**config.mk**
```make
export PLATFORM = asap7
export DESIGN_NAME = hazard_ctrl_unit
export DESIGN_NICKNAME = d
export VERILOG_FILES = /design/src/rtl/hazard_ctrl_unit.sv
export SDC_FILE = /design/constraint.sdc
export NUM_CORES = 1
export LEC_CHECK = 0
export BUFFER_PORTS_ARGS = -buffer_cell BUFx2_ASAP7_75t_R
export CORE_MARGIN = 2
export CORE_UTILIZATION = 41
export CORNER = TC
export CTS_BUF_LIST = BUFx16f_ASAP7_75t_R
export DETAILED_ROUTE_END_ITERATION = 12
export PLACE_DENSITY = 0.7
export SLEW_MARGIN = 5
export SYNTH_ARGS = -nofsm -noshare
export SYNTH_HDL_FRONTEND = slang
export SYNTH_SLANG_ARGS = --single-unit
```
**constraint.sdc**
```tcl
# times in ps, capacitances in fF
create_clock -name clk -period 290 [get_ports clk]
set_input_delay 58 -clock clk [delete_from_list [all_inputs] [get_ports clk]]
set_output_delay 58 -clock clk [all_outputs]
set_load 2 [all_outputs]
```
**src/rtl/hazard_ctrl_unit.sv**
```systemverilog
// Hazard, forwarding and multi-cycle stall controller for the 5-stage RV32 pipeline.
// Drives stage-register stall/flush enables, E-stage operand forwarding and perf counters.
module hazard_ctrl_unit #(
  parameter int REG_AW     = 5,
  parameter int MUL_LAT    = 3,
  parameter int FORWARD_EN = 1,
  parameter int CNT_W      = 16
) (
  input  logic              clk,
  input  logic              rst,
  input  logic [REG_AW-1:0] Rs1D,
  input  logic [REG_AW-1:0] Rs2D,
  input  logic [REG_AW-1:0] Rs1E,
  input  logic [REG_AW-1:0] Rs2E,
  input  logic [REG_AW-1:0] RdE,
  input  logic              RegWriteE,
  input  logic [1:0]        ResultSrcE,
  input  logic              MulOpE,
  input  logic              PCSrcE,
  input  logic [REG_AW-1:0] RdM,
  input  logic              RegWriteM,
  input  logic [REG_AW-1:0] RdW,
  input  logic              RegWriteW,
  input  logic              CntClr,
  output logic              StallF,
  output logic              StallD,
  output logic              StallE,
  output logic              FlushD,
  output logic              FlushE,
  output logic              FlushM,
  output logic [1:0]        ForwardAE,
  output logic [1:0]        ForwardBE,
  output logic              MulBusy,
  output logic [CNT_W-1:0]  StallCount,
  output logic [CNT_W-1:0]  RedirectCount
);

  localparam int CW = $clog2(MUL_LAT) + 1;

  localparam logic [0:0] IDLE = 1'b0;
  localparam logic [0:0] BUSY = 1'b1;

  localparam logic [CW-1:0]    LAST_CNT = CW'(MUL_LAT - 1);
  localparam logic [CW-1:0]    CNT_ONE  = CW'(1);
  localparam logic [CNT_W-1:0] PERF_ONE = CNT_W'(1);
  localparam bit               MULTI    = (MUL_LAT > 1);
  localparam bit               FWD      = (FORWARD_EN != 0);

  localparam logic [1:0] FWD_RF  = 2'b00;
  localparam logic [1:0] FWD_WB  = 2'b01;
  localparam logic [1:0] FWD_MEM = 2'b10;

  // x0 is hard-wired zero, so a reference to it is never a dependency.
  function automatic logic regMatch(input logic [REG_AW-1:0] a, input logic [REG_AW-1:0] b);
    return (a != '0) && (a == b);
  endfunction

  logic [0:0]    state;
  logic [0:0]    stateNext;
  logic [CW-1:0] cnt;
  logic [CW-1:0] cntNext;

  logic loadE;
  logic lwStall;
  logic dataStall;
  logic hzStall;
  logic mulStall;
  logic depOnE;
  logic depOnM;

  always_comb begin
    ForwardAE = FWD_RF;
    ForwardBE = FWD_RF;
    if (FWD) begin
      if (RegWriteM && regMatch(RdM, Rs1E))      ForwardAE = FWD_MEM;
      else if (RegWriteW && regMatch(RdW, Rs1E)) ForwardAE = FWD_WB;
      if (RegWriteM && regMatch(RdM, Rs2E))      ForwardBE = FWD_MEM;
      else if (RegWriteW && regMatch(RdW, Rs2E)) ForwardBE = FWD_WB;
    end
  end

  assign loadE  = (ResultSrcE == 2'b01);
  assign depOnE = regMatch(RdE, Rs1D) || regMatch(RdE, Rs2D);
  assign depOnM = regMatch(RdM, Rs1D) || regMatch(RdM, Rs2D);

  // Without forwarding, any producer still in E or M must drain first; W is write-through.
  assign lwStall   = FWD && loadE && depOnE;
  assign dataStall = !FWD && ((RegWriteE && depOnE) || (RegWriteM && depOnM));
  assign hzStall   = lwStall || dataStall;

  assign mulStall = MulOpE && ((state == IDLE) ? MULTI : (cnt < LAST_CNT));
  assign MulBusy  = (state == BUSY);

  always_comb begin
    stateNext = state;
    cntNext   = cnt;
    case (state)
      IDLE: begin
        if (MulOpE && MULTI) begin
          stateNext = BUSY;
          cntNext   = CNT_ONE;
        end
      end
      BUSY: begin
        if (MulOpE && mulStall) begin
          cntNext = cnt + CNT_ONE;
        end else begin
          // Either the op completes this cycle or it was flushed out of E.
          stateNext = IDLE;
          cntNext   = '0;
        end
      end
      default: begin
        stateNext = IDLE;
        cntNext   = '0;
      end
    endcase
  end

  always_ff @(posedge clk or posedge rst) begin
    if (rst) begin
      state <= IDLE;
      cnt   <= '0;
    end else begin
      state <= stateNext;
      cnt   <= cntNext;
    end
  end

  // A busy execute unit freezes everything; a redirect beats a data hazard so the PC takes the target.
  always_comb begin
    StallF = 1'b0;
    StallD = 1'b0;
    StallE = 1'b0;
    FlushD = 1'b0;
    FlushE = 1'b0;
    FlushM = 1'b0;
    if (mulStall) begin
      StallF = 1'b1;
      StallD = 1'b1;
      StallE = 1'b1;
      FlushM = 1'b1;
    end else if (PCSrcE) begin
      FlushD = 1'b1;
      FlushE = 1'b1;
    end else if (hzStall) begin
      StallF = 1'b1;
      StallD = 1'b1;
      FlushE = 1'b1;
    end
  end

  always_ff @(posedge clk or posedge rst) begin
    if (rst) begin
      StallCount    <= '0;
      RedirectCount <= '0;
    end else if (CntClr) begin
      StallCount    <= '0;
      RedirectCount <= '0;
    end else begin
      if (StallD && (StallCount != '1))
        StallCount <= StallCount + PERF_ONE;
      if (PCSrcE && !mulStall && (RedirectCount != '1))
        RedirectCount <= RedirectCount + PERF_ONE;
    end
  end

endmodule

```
Word level (Yosys, flattened, before mapping)
Cells that the tools add are included.

Bits in registers: 36. Latch bits: 0. Memory bits (writable): 0. Bits in read-only memories: 0. Input port bits: 45. Output and inout port bits: 43. Word-level logic and storage cells: 65. Memories: 0.

$add $sub $neg: 3. Multiply operators: 0. Divide/modulo/power cells: 0. $lt $le $gt $ge: 1. Eq/ne operators: 10. Shifts and indexed selects: 0. Muxes and demuxes: 23. Bitwise gates (word level): 1. Reductions and logical operators: 23.

Operators by type and width (number): 2-to-1 mux 16 bit (4); adder 16 x 1 -> 16 bit (second input constant) (2); inequality test 16 bit (second input constant) (2); == test 5 bit (6); logical AND 1 bit (16); nonzero test 5 bit (3); 2-to-1 mux 1 bit (13); 2-to-1 mux 3 bit (2); case mux 3 bit (2 select lines) (1); 2-to-1 mux 2 bit (2); nonzero test 2 bit (2); adder 3 x 1 -> 3 bit (second input constant) (1); less-than comparator 3 x 2 -> 1 bit (second input constant) (1); == test 2 x 1 -> 1 bit (second input constant) (1); inequality test 2 bit (second input constant) (1); case mux 1 bit (2 select lines) (1); zero test 1 bit (1); logical OR 1 bit (1); inverter 1 bit (1).

Depth between registers and ports, before layout
Gate-level depths: netlist of run 1.

Word-level depth: 10. Gate-level depth with buffers: 7. Mapped depth without buffers: 6.

Least setup slack after synthesis of run 1
No wires, ideal clock.

Path type: register -> register. Start: reg RedirectCount[10]. End: reg RedirectCount[10]. Library setup time: 20.9 ps. Arrival: 280.8 ps. Data required time: 269.1 ps. Slack: -11.7 ps. Cell stages (with the launch flop): 7. Buffers on the path: 0. Period minus slack after synthesis: 301.7 ps. Path through: DFFASRHQNx1 -> OR4x1 -> OR5x1 -> NOR2x1 -> OR4x2 -> OR3x1 -> AND3x1.

Cells in the longest elaborated chain, start to end: 3. Elaborated cells on any way between the ends: 6. Those cells by class: add/sub (1); eq/ne (1); mux (2); reduce/logical (2).

Ends and longest elaborated chain: from (decl) (line 35) `output logic [CNT_W-1:0] RedirectCount`; from (signal assigned) (line 164) `RedirectCount <= RedirectCount + PERF_ONE;`; adder 16 x 1 -> 16 bit / inequality test 16 bit (equally long branches) (line 164, 163); 2-to-1 mux 16 bit / logical AND 1 bit (equally long branches) (line 163) `if (PCSrcE && !mulStall && (RedirectCount != '1))`; 2-to-1 mux 16 bit / nonzero test 2 bit (equally long branches).

Parallel ways exist; a longest one is shown, timed or not. The select of a mux whose other input is x is not followed. A chain may end at the register's enable or synchronous reset.

Worst setup path in the final report of run 1
Start: reg RedirectCount[2]. End: reg RedirectCount[14].

Same word-level chain as after synthesis.

==> key figures, run 1 <==
Layout
  • Commonest non-fill, non-tap cells in the layout: 84 x BUFx2, 40 x INVx1, 38 x BUFx3, 35 x DFFASRHQNx1, 35 x TIEHIx1
  • Commonest non-fill, non-tap cell in the layout: BUFx2
  • # diodes: 0
  • Multi-input logic area: 19.4 um^2
  • P&R area growth vs syn: 43.3%
  • Finished Layout Cells: 477
  • Nets@finish: 455
  • Filler cells: 442
  • Final core utilization: 0.613
  • Flip-flop and latch area: 13.3 um^2
  • Layout cell share with drive strength beyond 1: 0.504

Outcome
  • Failing checks: setup timing
  • Status: complete, but fails checks

Setup path
  • CP top delay family: simple AND/OR/NAND/NOR gates
  • Worst Setup SP: RedirectCount[2]$_DFFE_PP0P_
  • Critical Path AT: 330 ps
  • Max FO, Critical Path: 5
  • Crit Path Category: register to register
  • CP endpoint: RedirectCount[14]$_DFFE_PP0P_
  • Worst setup SP type: register
  • Buf/Inv on CP: 0
  • Worst r2r dst: RedirectCount[14]$_DFFE_PP0P_
  • Slowest stage delay, CP: 60 ps
  • R2R depth: 6
  • Worst path slowest cell: DFFASRHQNx1
  • Flop2flop setup slack: -8 ps
  • Crit-path cells: OR4x1, OR4x1, OR3x1, OR3x1, OR2x2, OA211x2
  • Crit path capture type: register
  • CP required: 323 ps
  • Launch point of the worst reg-to-reg path: RedirectCount[2]$_DFFE_PP0P_
  • Levels on crit path: 6

Placement
  • Gpl congestion: 0.554
  • HPWL after detailed placement: 704 um
  • # port buffers: 86
  • Post-Place Cells: 462

Pwr
  • Maximum VDD drop: 0.00564 V
  • Pint: 0.000249 W
  • Seq pwr share: 0.253
  • PwrDens: 7020 nW/um^2
  • Clk network pwr share: 0.528
  • P_sw: 0.000101 W
  • Sw Share: 0.287
  • Logic pwr share: 0.219
  • Design Power: 0.000350 W
  • LEAKAGE: 44.4 nW

Detailed routing
  • Routed vias: 2832
  • Routed length per instance: 1.75 um
  • Post-DRT Antenna Nets: 0
  • Vias per cell: 5.94
  • Drt total wl: 834 um
  • First-pass iteration count of the detailed router: 3
  • Initial DRC count: 78
  • DR DRC count: 0

Global routing
  • Congestion Overflow GR: 0
  • Gr usage total: 0.0565
  • Pin count of the biggest net entering global routing: 36
  • First-pass GRT wire length: 1320 um
  • Vias in the first global route: 2735

Timing
  • RSZ-0062 raised after global routing: true
  • Rel. slew slack: 0.658
  • Setup violations, final: 2
  • Clock Skews: 2.25 ps
  • Final worst-path cycle share: 1.03
  • Final worst slack: -7.52 ps
  • Maximum clock rate: 3.36 GHz
  • Final hold vios: 0
  • Fin. max-slew vios: 0
  • Worst Tran Pin Value: 109 ps
  • Crit path time final: 298 ps

Synthesis
  • Top cell type's share of synthesized area: 0.381
  • Post-Synthesis Cell Area: 34.8 um^2
  • Syn avg cell area: 0.140 um^2
  • Synth cell types: 27
  • Area contributors post-synth: DFFASRHQNx1 38%, XNOR2x2 14%, INVx1 5.0%, OAI21x1 5.0%, XOR2x2 4.6%
  • Area leader, netlist: DFFASRHQNx1
  • Seq/Total Area, Yosys: 0.381
  • Syn. warnings: 1
  • Cells after Synth: 248
  • #FFs+latches synth: 35

Die
  • Initial Utilization: 0.428
  • Die width: 13.2 um
  • Die Footprint: 175 um^2
  • Core area: 81.3 um^2
  • # rows: 33
  • Die Y: 13.2 um
  • Ports: 88

CTS
  • Clk slew on worst S/H paths: 10 ps
  • CTS Sinks: 35
  • CTS root buffer: BUFx16f
  • H-tree levels: 2
  • CTS tree: done
  • Hold_buf cts: 0
  • Clock buffer depth: 2
  • Total CTS buffers: 5
  • Clock latency on the worst-skew pair: 40 ps

Flow run
  • # Max-Cap Violations: 0

Worst hold path
  • Class of the worst hold path: input pin to register
  • Worst Hold Launch: CntClr
metal layers:
layer,routed length (um),GRT usage,part of all wire,vias up
M3,388,0.113,0.47,161
M4,94,0.0280,0.11,55
M5,52,0.0243,0.062,2
M7,0,0,0,-
M1,-,-,-,1113
M6,0,0,0,0
M2,299,0.111,0.36,1501
how the worst min path moves through the flow:
stage / slack (ps) / end / depth (start not counted)
after floorplan: 53 / RedirectCount[15]$_DFFE_PP0P_ / 1
after global placement: 62 / RedirectCount[15]$_DFFE_PP0P_ / 1
after detailed placement: 62 / cnt[0]$_DFFE_PP0P_ / 1
after CTS: 36 / RedirectCount[15]$_DFFE_PP0P_ / 2
after global routing: 38 / RedirectCount[15]$_DFFE_PP0P_ / 2
final: 36 / RedirectCount[15]$_DFFE_PP0P_ / 2
flip-flops by register name (all words and copies together), names as in the netlist:
| name | count |
|---|---|
| MulBusy | 1 |
| StallCount | 16 |
| cnt | 2 |
| RedirectCount | 16 |
Yosys cell counts, drive strengths merged:
cell type and count:
AND2 12, AND3 17, AND4 3, AND5 2
AO21 1, AO32 1, AOI21 3, BUF 6
DFFASRHQN 35, INV 40, NAND2 7, NAND3 2
NOR2 5, NOR3 3, OA21 6, OA211 3
OAI21 15, OR2 7, OR3 16, OR4 12
OR5 8, TIEHI 1, XNOR2 33, XOR2 10
power groups by stage:
stage	Combinational [W]	Sequential, W	Clock [W]
2_1_floorplan	0.0000466	0.0000909	0
3_3_place_gp	0.0000721	0.0000899	0
3_5_place_dp	0.0000727	0.0000900	0
4_1_cts	0.0000746	0.0000884	0.000186
5_1_grt	0.0000808	0.0000886	0.000191
6_report	0.0000767	0.0000884	0.000185
area by class of cell:
cell class / instances / area share
clock buffers: 5 / 0.0322
clock inverters: 3 / 0.00409
inverters: 40 / 0.0351
multi-input cells: 166 / 0.389
flip-flops and latches: 35 / 0.266
well taps: 66 / 0.0386
tie cells: 35 / 0.0307
repair buffers: 127 / 0.204
logic make-up (layout without fill, tap and decap cells):
logic type,Yosys count,after routing,synth area share
XOR/XNOR,43,43,0.199
other,1,35,0.00126
flip-flops,35,35,0.381
buffers and inverters,46,175,0.0632
AO/OA/AOI/OAI,29,29,0.0938
AND/OR/NAND/NOR,94,94,0.262
worst register-to-register path: stages (launching register included):
cell,delay [ps]
DFFASRHQNx1,60
OR4x1,45
OR4x1,53
OR3x1,39
OR3x1,34
OR2x2,28
OA211x2,32
stage by stage:
step                      TNS, ps  worst slack, ps  hold WS [ps]  cell area (um^2)
after floorplan             -38.8            -7.82          52.6              36.4
after global placement       -249            -27.3          62.3              47.1
after detailed placement     -288            -29.1          62.0              47.1
after CTS                   -13.4            -4.78          35.7              49.1
after global routing        -87.5            -14.0          37.6              49.9
final                       -13.5            -7.52          36.1              49.9
repair_timing:
action | 4_1_cts | 5_1_grt
pin swaps | 11 | 19
resized for setup | 6 | 2
cloned | 0 | 0
setup buffers | 1 | 7
endpoints found under the setup margin | 17 | 21
(Power assumes the default switching activity.)
==> inputs of run 2 (changes only) <==
--- a/config.mk
+++ b/config.mk
@@ -12,6 +12,7 @@
 export CTS_BUF_LIST = BUFx16f_ASAP7_75t_R
 export DETAILED_ROUTE_END_ITERATION = 12
 export PLACE_DENSITY = 0.7
+export RECOVER_POWER = 25
 export SLEW_MARGIN = 5
 export SYNTH_ARGS = -nofsm -noshare
 export SYNTH_HDL_FRONTEND = slang
==> key figures, run 2 (same netlist as run 1, synthesis figures left out) <==
Setup path
  • Worst setup SP type: register
  • CP required: 323 ps (about the same)
  • Flop2flop setup slack: -8 ps (about the same)
  • Crit path capture type: register
  • Crit-path cells: OR4x1, OR4x1, OR3x1, OR3x1, OR2x2, OA211x2
  • Worst path slowest cell: DFFASRHQNx1
  • Buf/Inv on CP: 0 (unchanged)
  • Max FO, Critical Path: 5 (unchanged)
  • Launch point of the worst reg-to-reg path: RedirectCount[2]$_DFFE_PP0P_
  • Slowest stage delay, CP: 60 ps (about the same)
  • Worst Setup SP: RedirectCount[2]$_DFFE_PP0P_
  • Crit Path Category: register to register
  • R2R depth: 6 (unchanged)
  • Worst r2r dst: RedirectCount[14]$_DFFE_PP0P_
  • Critical Path AT: 330 ps (about the same)
  • CP top delay family: simple AND/OR/NAND/NOR gates

Detailed routing
  • DR DRC count: 0 (unchanged)
  • Drt total wl: 834 um (unchanged)
  • Routed length per instance: 1.75 um (unchanged)
  • First-pass iteration count of the detailed router: 3 (unchanged)
  • Vias per cell: 5.94 (unchanged)
  • Routed vias: 2832 (unchanged)
  • Post-DRT Antenna Nets: 0 (unchanged)
  • Initial DRC count: 78 (unchanged)

Global routing
  • Gr usage total: 0.0565 (unchanged)
  • Vias in the first global route: 2735 (unchanged)
  • First-pass GRT wire length: 1320 um (unchanged)
  • Pin count of the biggest net entering global routing: 36 (unchanged)
  • Congestion Overflow GR: 0 (unchanged)

CTS
  • H-tree levels: 2 (unchanged)
  • Clock latency on the worst-skew pair: 40 ps (about the same)
  • Total CTS buffers: 5 (unchanged)
  • Clock buffer depth: 2 (unchanged)
  • Hold_buf cts: 0 (unchanged)
  • CTS tree: done
  • CTS Sinks: 35 (unchanged)
  • CTS root buffer: BUFx16f
  • Clk slew on worst S/H paths: 10 ps (about the same)

Pwr
  • Clk network pwr share: 0.528 (about the same)
  • Sw Share: 0.287 (about the same)
  • Design Power: 0.000350 W (about the same)
  • PwrDens: 7020 nW/um^2 (about the same)
  • Pint: 0.000249 W (about the same)
  • LEAKAGE: 44.4 nW (about the same)
  • P_sw: 0.000101 W (about the same)
  • Maximum VDD drop: 0.00564 V (about the same)
  • Logic pwr share: 0.219 (about the same)
  • Seq pwr share: 0.253 (about the same)

Timing
  • Maximum clock rate: 3.36 GHz (unchanged)
  • Crit path time final: 298 ps (unchanged)
  • Final hold vios: 0 (unchanged)
  • Fin. max-slew vios: 0 (unchanged)
  • Rel. slew slack: 0.510 (-0.148)
  • Clock Skews: 2.25 ps (unchanged)
  • RSZ-0062 raised after global routing: true
  • Setup violations, final: 2 (unchanged)
  • Worst Tran Pin Value: 157 ps (+47.2 ps)
  • Final worst slack: -7.52 ps (unchanged)
  • Final worst-path cycle share: 1.03 (unchanged)

Worst hold path
  • WHS Path Cells: 2 (unchanged)
  • Class of the worst hold path: input pin to register
  • Hold-critical path endpoint: RedirectCount[15]$_DFFE_PP0P_
  • Worst Hold Launch: CntClr

Die
  • # rows: 33 (unchanged)
  • Die Footprint: 175 um^2 (unchanged)
  • Core area: 81.3 um^2 (unchanged)
  • Die Y: 13.2 um (unchanged)
  • Initial Utilization: 0.428 (unchanged)
  • Ports: 88 (unchanged)
  • Die width: 13.2 um (unchanged)

Placement
  • # port buffers: 86 (unchanged)
  • Gpl congestion: 0.554 (unchanged)
  • HPWL after detailed placement: 704 um (unchanged)
  • DP Worst Slack: -29.1 ps (unchanged)
  • Post-Place Cells: 462 (unchanged)

Layout
  • P&R area growth vs syn: 43.2% (about the same)
  • # diodes: 0 (unchanged)
  • Finished Layout Cells: 477 (unchanged)
  • Largest registers: RedirectCount x16, StallCount x16, cnt x2
  • Commonest non-fill, non-tap cell in the layout: BUFx2
  • Layout cell share with drive strength beyond 1: 0.504 (unchanged)
  • Commonest non-fill, non-tap cells in the layout: 85 x BUFx2, 40 x INVx1, 37 x BUFx3, 35 x DFFASRHQNx1, 35 x TIEHIx1
  • Nets@finish: 455 (unchanged)

Flow run
  • # Max-Cap Violations: 0 (unchanged)

Outcome
  • Status: complete, but fails checks
  • Failing checks: setup timing
run 2: repair_timing:
action,4_1_cts,5_1_grt
resized for setup,6,2
setup buffers,1,7
pin swaps,11,19
setup endpoints to repair,17,21
run 2: worst max-delay path by stage:
stage	slack, ps	depth (start not counted)	endpoint
3_3_place_gp	-27	7	StallCount[12]$_DFFE_PP0P_
6_report	-8	6	RedirectCount[14]$_DFFE_PP0P_
4_1_cts	-5	6	RedirectCount[14]$_DFFE_PP0P_
2_1_floorplan	-8	6	StallCount[12]$_DFFE_PP0P_
5_1_grt	-14	6	RedirectCount[14]$_DFFE_PP0P_
3_5_place_dp	-29	7	StallCount[12]$_DFFE_PP0P_
run 2: final cells by class:
type                    count  area, um^2
clock buffers               5        1.60
well taps                  66        1.92
clock inverters             3       0.204
multi-input cells         166        19.4
flip-flops and latches     35        13.3
fillers                   443        31.4
tie cells                  35        1.53
repair buffers            127        10.2
inverters                  40        1.75
run 2: stage by stage:
step            util  cell area [um^2]  hold slack [ps]  setup TNS, ps
6_report       0.613              49.9             36.1          -13.5
5_1_grt        0.613              49.9             37.6          -87.5
4_1_cts        0.604              49.1             35.7          -13.4
3_5_place_dp   0.580              47.1             62.0           -288
3_3_place_gp   0.580              47.1             62.3           -249
2_1_floorplan      -              36.4             52.6          -38.8
run 2: power by group through the flow:
stage | logic (W) | clock network [W] | registers, W
floorplan | 0.0000466 | 0 | 0.0000909
global placement | 0.0000721 | 0 | 0.0000899
detailed placement | 0.0000727 | 0 | 0.0000900
CTS | 0.0000746 | 0.000186 | 0.0000884
global route | 0.0000807 | 0.000191 | 0.0000886
finish | 0.0000766 | 0.000185 | 0.0000884
run 2: per-layer routing:
layer / track usage / routed length (um) / vias to the layer above / share of wire
M1: - / - / 1113 / -
M2: 0.111 / 299 / 1501 / 0.36
M3: 0.113 / 388 / 161 / 0.47
M4: 0.0280 / 94 / 55 / 0.11
M5: 0.0243 / 52 / 2 / 0.062
M6: 0 / 0 / 0 / 0
M7: 0 / 0 / - / 0
==> inputs of run 3 (changes only) <==
--- a/config.mk
+++ b/config.mk
@@ -7,11 +7,11 @@
 export LEC_CHECK = 0
 export BUFFER_PORTS_ARGS = -buffer_cell BUFx2_ASAP7_75t_R
 export CORE_MARGIN = 2
-export CORE_UTILIZATION = 41
+export CORE_UTILIZATION = 47
 export CORNER = TC
 export CTS_BUF_LIST = BUFx16f_ASAP7_75t_R
 export DETAILED_ROUTE_END_ITERATION = 12
-export PLACE_DENSITY = 0.7
+export PLACE_DENSITY = 0.78
 export RECOVER_POWER = 25
 export SLEW_MARGIN = 5
 export SYNTH_ARGS = -nofsm -noshare
==> key figures, run 3 (same netlist as run 1, synthesis figures left out) <==
Flow run
  • # Max-Cap Violations: 0 (unchanged)

Setup path
  • Crit Path Category: register to register
  • Critical Path AT: 329 ps (about the same)
  • CP required: 323 ps (about the same)
  • Buf/Inv on CP: 0 (unchanged)
  • Worst setup SP type: register
  • Worst path slowest cell: DFFASRHQNx1
  • Slowest stage delay, CP: 59 ps (about the same)
  • CP top delay family: simple AND/OR/NAND/NOR gates
  • Crit-path cells: OR4x1, OR4x1, OR3x1, OR3x1, OR2x2, OA211x2
  • Crit path capture type: register
  • Max FO, Critical Path: 4 (-1)

Layout
  • Layout cell share with drive strength beyond 1: 0.500 (-0.00365)
  • # diodes: 0 (unchanged)
  • Largest registers: RedirectCount x16, StallCount x16, cnt x2
  • Commonest non-fill, non-tap cell in the layout: BUFx2
  • Final core utilization: 0.693 (+0.0793)
  • Commonest non-fill, non-tap cells in the layout: 85 x BUFx2, 40 x INVx1, 35 x DFFASRHQNx1, 35 x TIEHIx1, 35 x BUFx3
  • Nets@finish: 452 (-0.66%)
  • P&R area growth vs syn: 42.0%
  • Final instance area: 49.5 um^2 (-0.82%)

Timing
  • Crit path time final: 296 ps (-1.23 ps)
  • Final hold vios: 0 (unchanged)
  • Hold_ws: 35.1 ps (-1.03 ps)
  • Maximum clock rate: 3.38 GHz (+0.42%)
  • Final worst-path cycle share: 1.02 (-0.00426)
  • Setup violations, final: 5 (+3)
  • Post-route setup TNS: -22.0 ps (-8.55 ps)
  • Clock Skews: 2.92 ps (+0.669 ps)
  • Rel. slew slack: 0.517 (+0.00626)
  • Final worst slack: -6.29 ps (+1.23 ps)
  • RSZ-0062 raised after global routing: true
  • Worst Tran Pin Value: 155 ps (-2.00 ps)
  • Fin. max-slew vios: 0 (unchanged)

Detailed routing
  • First-pass iteration count of the detailed router: 4 (+1)
  • Routed length per instance: 1.82 um (+4.2%)
  • Post-DRT Antenna Nets: 0 (unchanged)
  • Routed wl M3: 418 um (+7.7%)
  • DR DRC count: 0 (unchanged)
  • DRT M2 WL: 269 um (-10%)
  • Vias per cell: 6.11 (+2.9%)
  • Initial DRC count: 69 (-12%)
  • Drt total wl: 856 um (+2.6%)
  • Routed vias: 2872 (+1.4%)
  • DR WL M4: 106 um (+13%)

Die
  • # rows: 31 (-6.1%)
  • Die width: 12.6 um (-4.6%)
  • Core area: 71.4 um^2 (-12%)
  • Initial Utilization: 0.488 (+0.0594)
  • Die Y: 12.6 um (-4.6%)
  • Die Footprint: 159 um^2 (-9.0%)
  • Ports: 88 (unchanged)

Placement
  • Gpl congestion: 0.535 (-3.4%)
  • # port buffers: 86 (unchanged)
  • Placed cell areas: 46.8 um^2 (-0.62%)
  • HPWL after detailed placement: 725 um (+3.1%)

CTS
  • Clk slew on worst S/H paths: 10 ps (about the same)
  • Total CTS buffers: 5 (unchanged)
  • Clock buffer depth: 2 (unchanged)
  • Clock latency on the worst-skew pair: 40 ps (about the same)
  • CTS root buffer: BUFx16f
  • CTS Sinks: 35 (unchanged)
  • H-tree levels: 2 (unchanged)
  • CTS tree: done

Pwr
  • Design Power: 0.000351 W (+0.39%)
  • Maximum VDD drop: 0.00354 V (-37%)
  • LEAKAGE: 43.8 nW (-1.4%)
  • PwrDens: 7100 nW/um^2 (+1.2%)

Global routing
  • Gr usage total: 0.0643 (+0.00781)
  • Vias in the first global route: 2805 (+2.6%)
  • Congestion Overflow GR: 0 (unchanged)
  • First-pass GRT wire length: 1360 um (+3.3%)
  • Pin count of the biggest net entering global routing: 36 (unchanged)

Worst hold path
  • Class of the worst hold path: input pin to register

Outcome
  • Failing checks: setup timing
  • Status: complete, but fails checks
run 3: cell types whose count changed in the layout (fill, tap and decap cells not counted):
| cell | before | now |
|---|---|---|
| INVx2 | 2 | 1 |
| INVx4 | 1 | 2 |
| BUFx3 | 37 | 35 |
| BUFx6f | 5 | 4 |
run 3: cell type report:
type | instances | area [um^2]
clock buffers | 5 | 1.60
clock inverters | 3 | 0.233
fillers | 387 | 22.0
inverters | 40 | 1.75
multi-input cells | 166 | 19.4
flip-flops and latches | 35 | 13.3
well taps | 62 | 1.81
tie cells | 35 | 1.53
repair buffers | 124 | 9.84
run 3: power breakdown:
part	leakage [nW]	switching [W]	internal (W)
Combinational	36.0	0.0000353	0.0000402
Clock	2.81	0.0000641	0.000123
Sequential	5.02	0.00000257	0.0000859
Total	43.8	0.000102	0.000249
run 3: per-layer routing:
layer / vias up / track usage / part of all wire
M2: 1515 / 0.115 / 0.31
M6: 0 / 0 / 0
M5: 0 / 0.0319 / 0.071
M4: 64 / 0.0336 / 0.12
M1: 1108 / - / -
M7: - / 0 / 0
M3: 185 / 0.134 / 0.49
run 3: final timing paths:
| check | start | endpoint | slack, ps | cells past startpoint |
|---|---|---|---|---|
| worst max-delay path | RedirectCount[3]$_DFFE_PP0P_ | RedirectCount[14]$_DFFE_PP0P_ | -6 | 6 |
| worst min-delay path | CntClr | RedirectCount[15]$_DFFE_PP0P_ | 35 | 2 |
| worst max register to register | RedirectCount[3]$_DFFE_PP0P_ | RedirectCount[14]$_DFFE_PP0P_ | -6 | 6 |
| worst min register to register | RedirectCount[15]$_DFFE_PP0P_ | RedirectCount[15]$_DFFE_PP0P_ | 62 | 1 |
| max in group asynchronous | rst | MulBusy$_DFF_PP0_ | 188 | 3 |
| min in group asynchronous | rst | RedirectCount[3]$_DFFE_PP0P_ | 69 | 3 |
run 3: per-stage QoR:
stage                     worst slack (ps)  cells
after CTS                            -4.02    466
after global placement               -24.4    456
final                                -6.29    470
after floorplan                      -7.82    282
after detailed placement             -27.3    456
after global routing                 -11.9    470
run 3: repair_timing:
item,4_1_cts,5_1_grt
setup endpoints to repair,20,19
hold buffers,0,0
setup buffers,4,4
gates resized for setup,6,1
pin swaps,10,12
gates cloned,0,0
run 3: worst reg2reg max path, delay by kind of cell, from the launching register on:
kind	cells	stage delay, ps
AND/OR/NAND/NOR	5	200
flip-flops	1	59
AO/OA/AOI/OAI	1	31
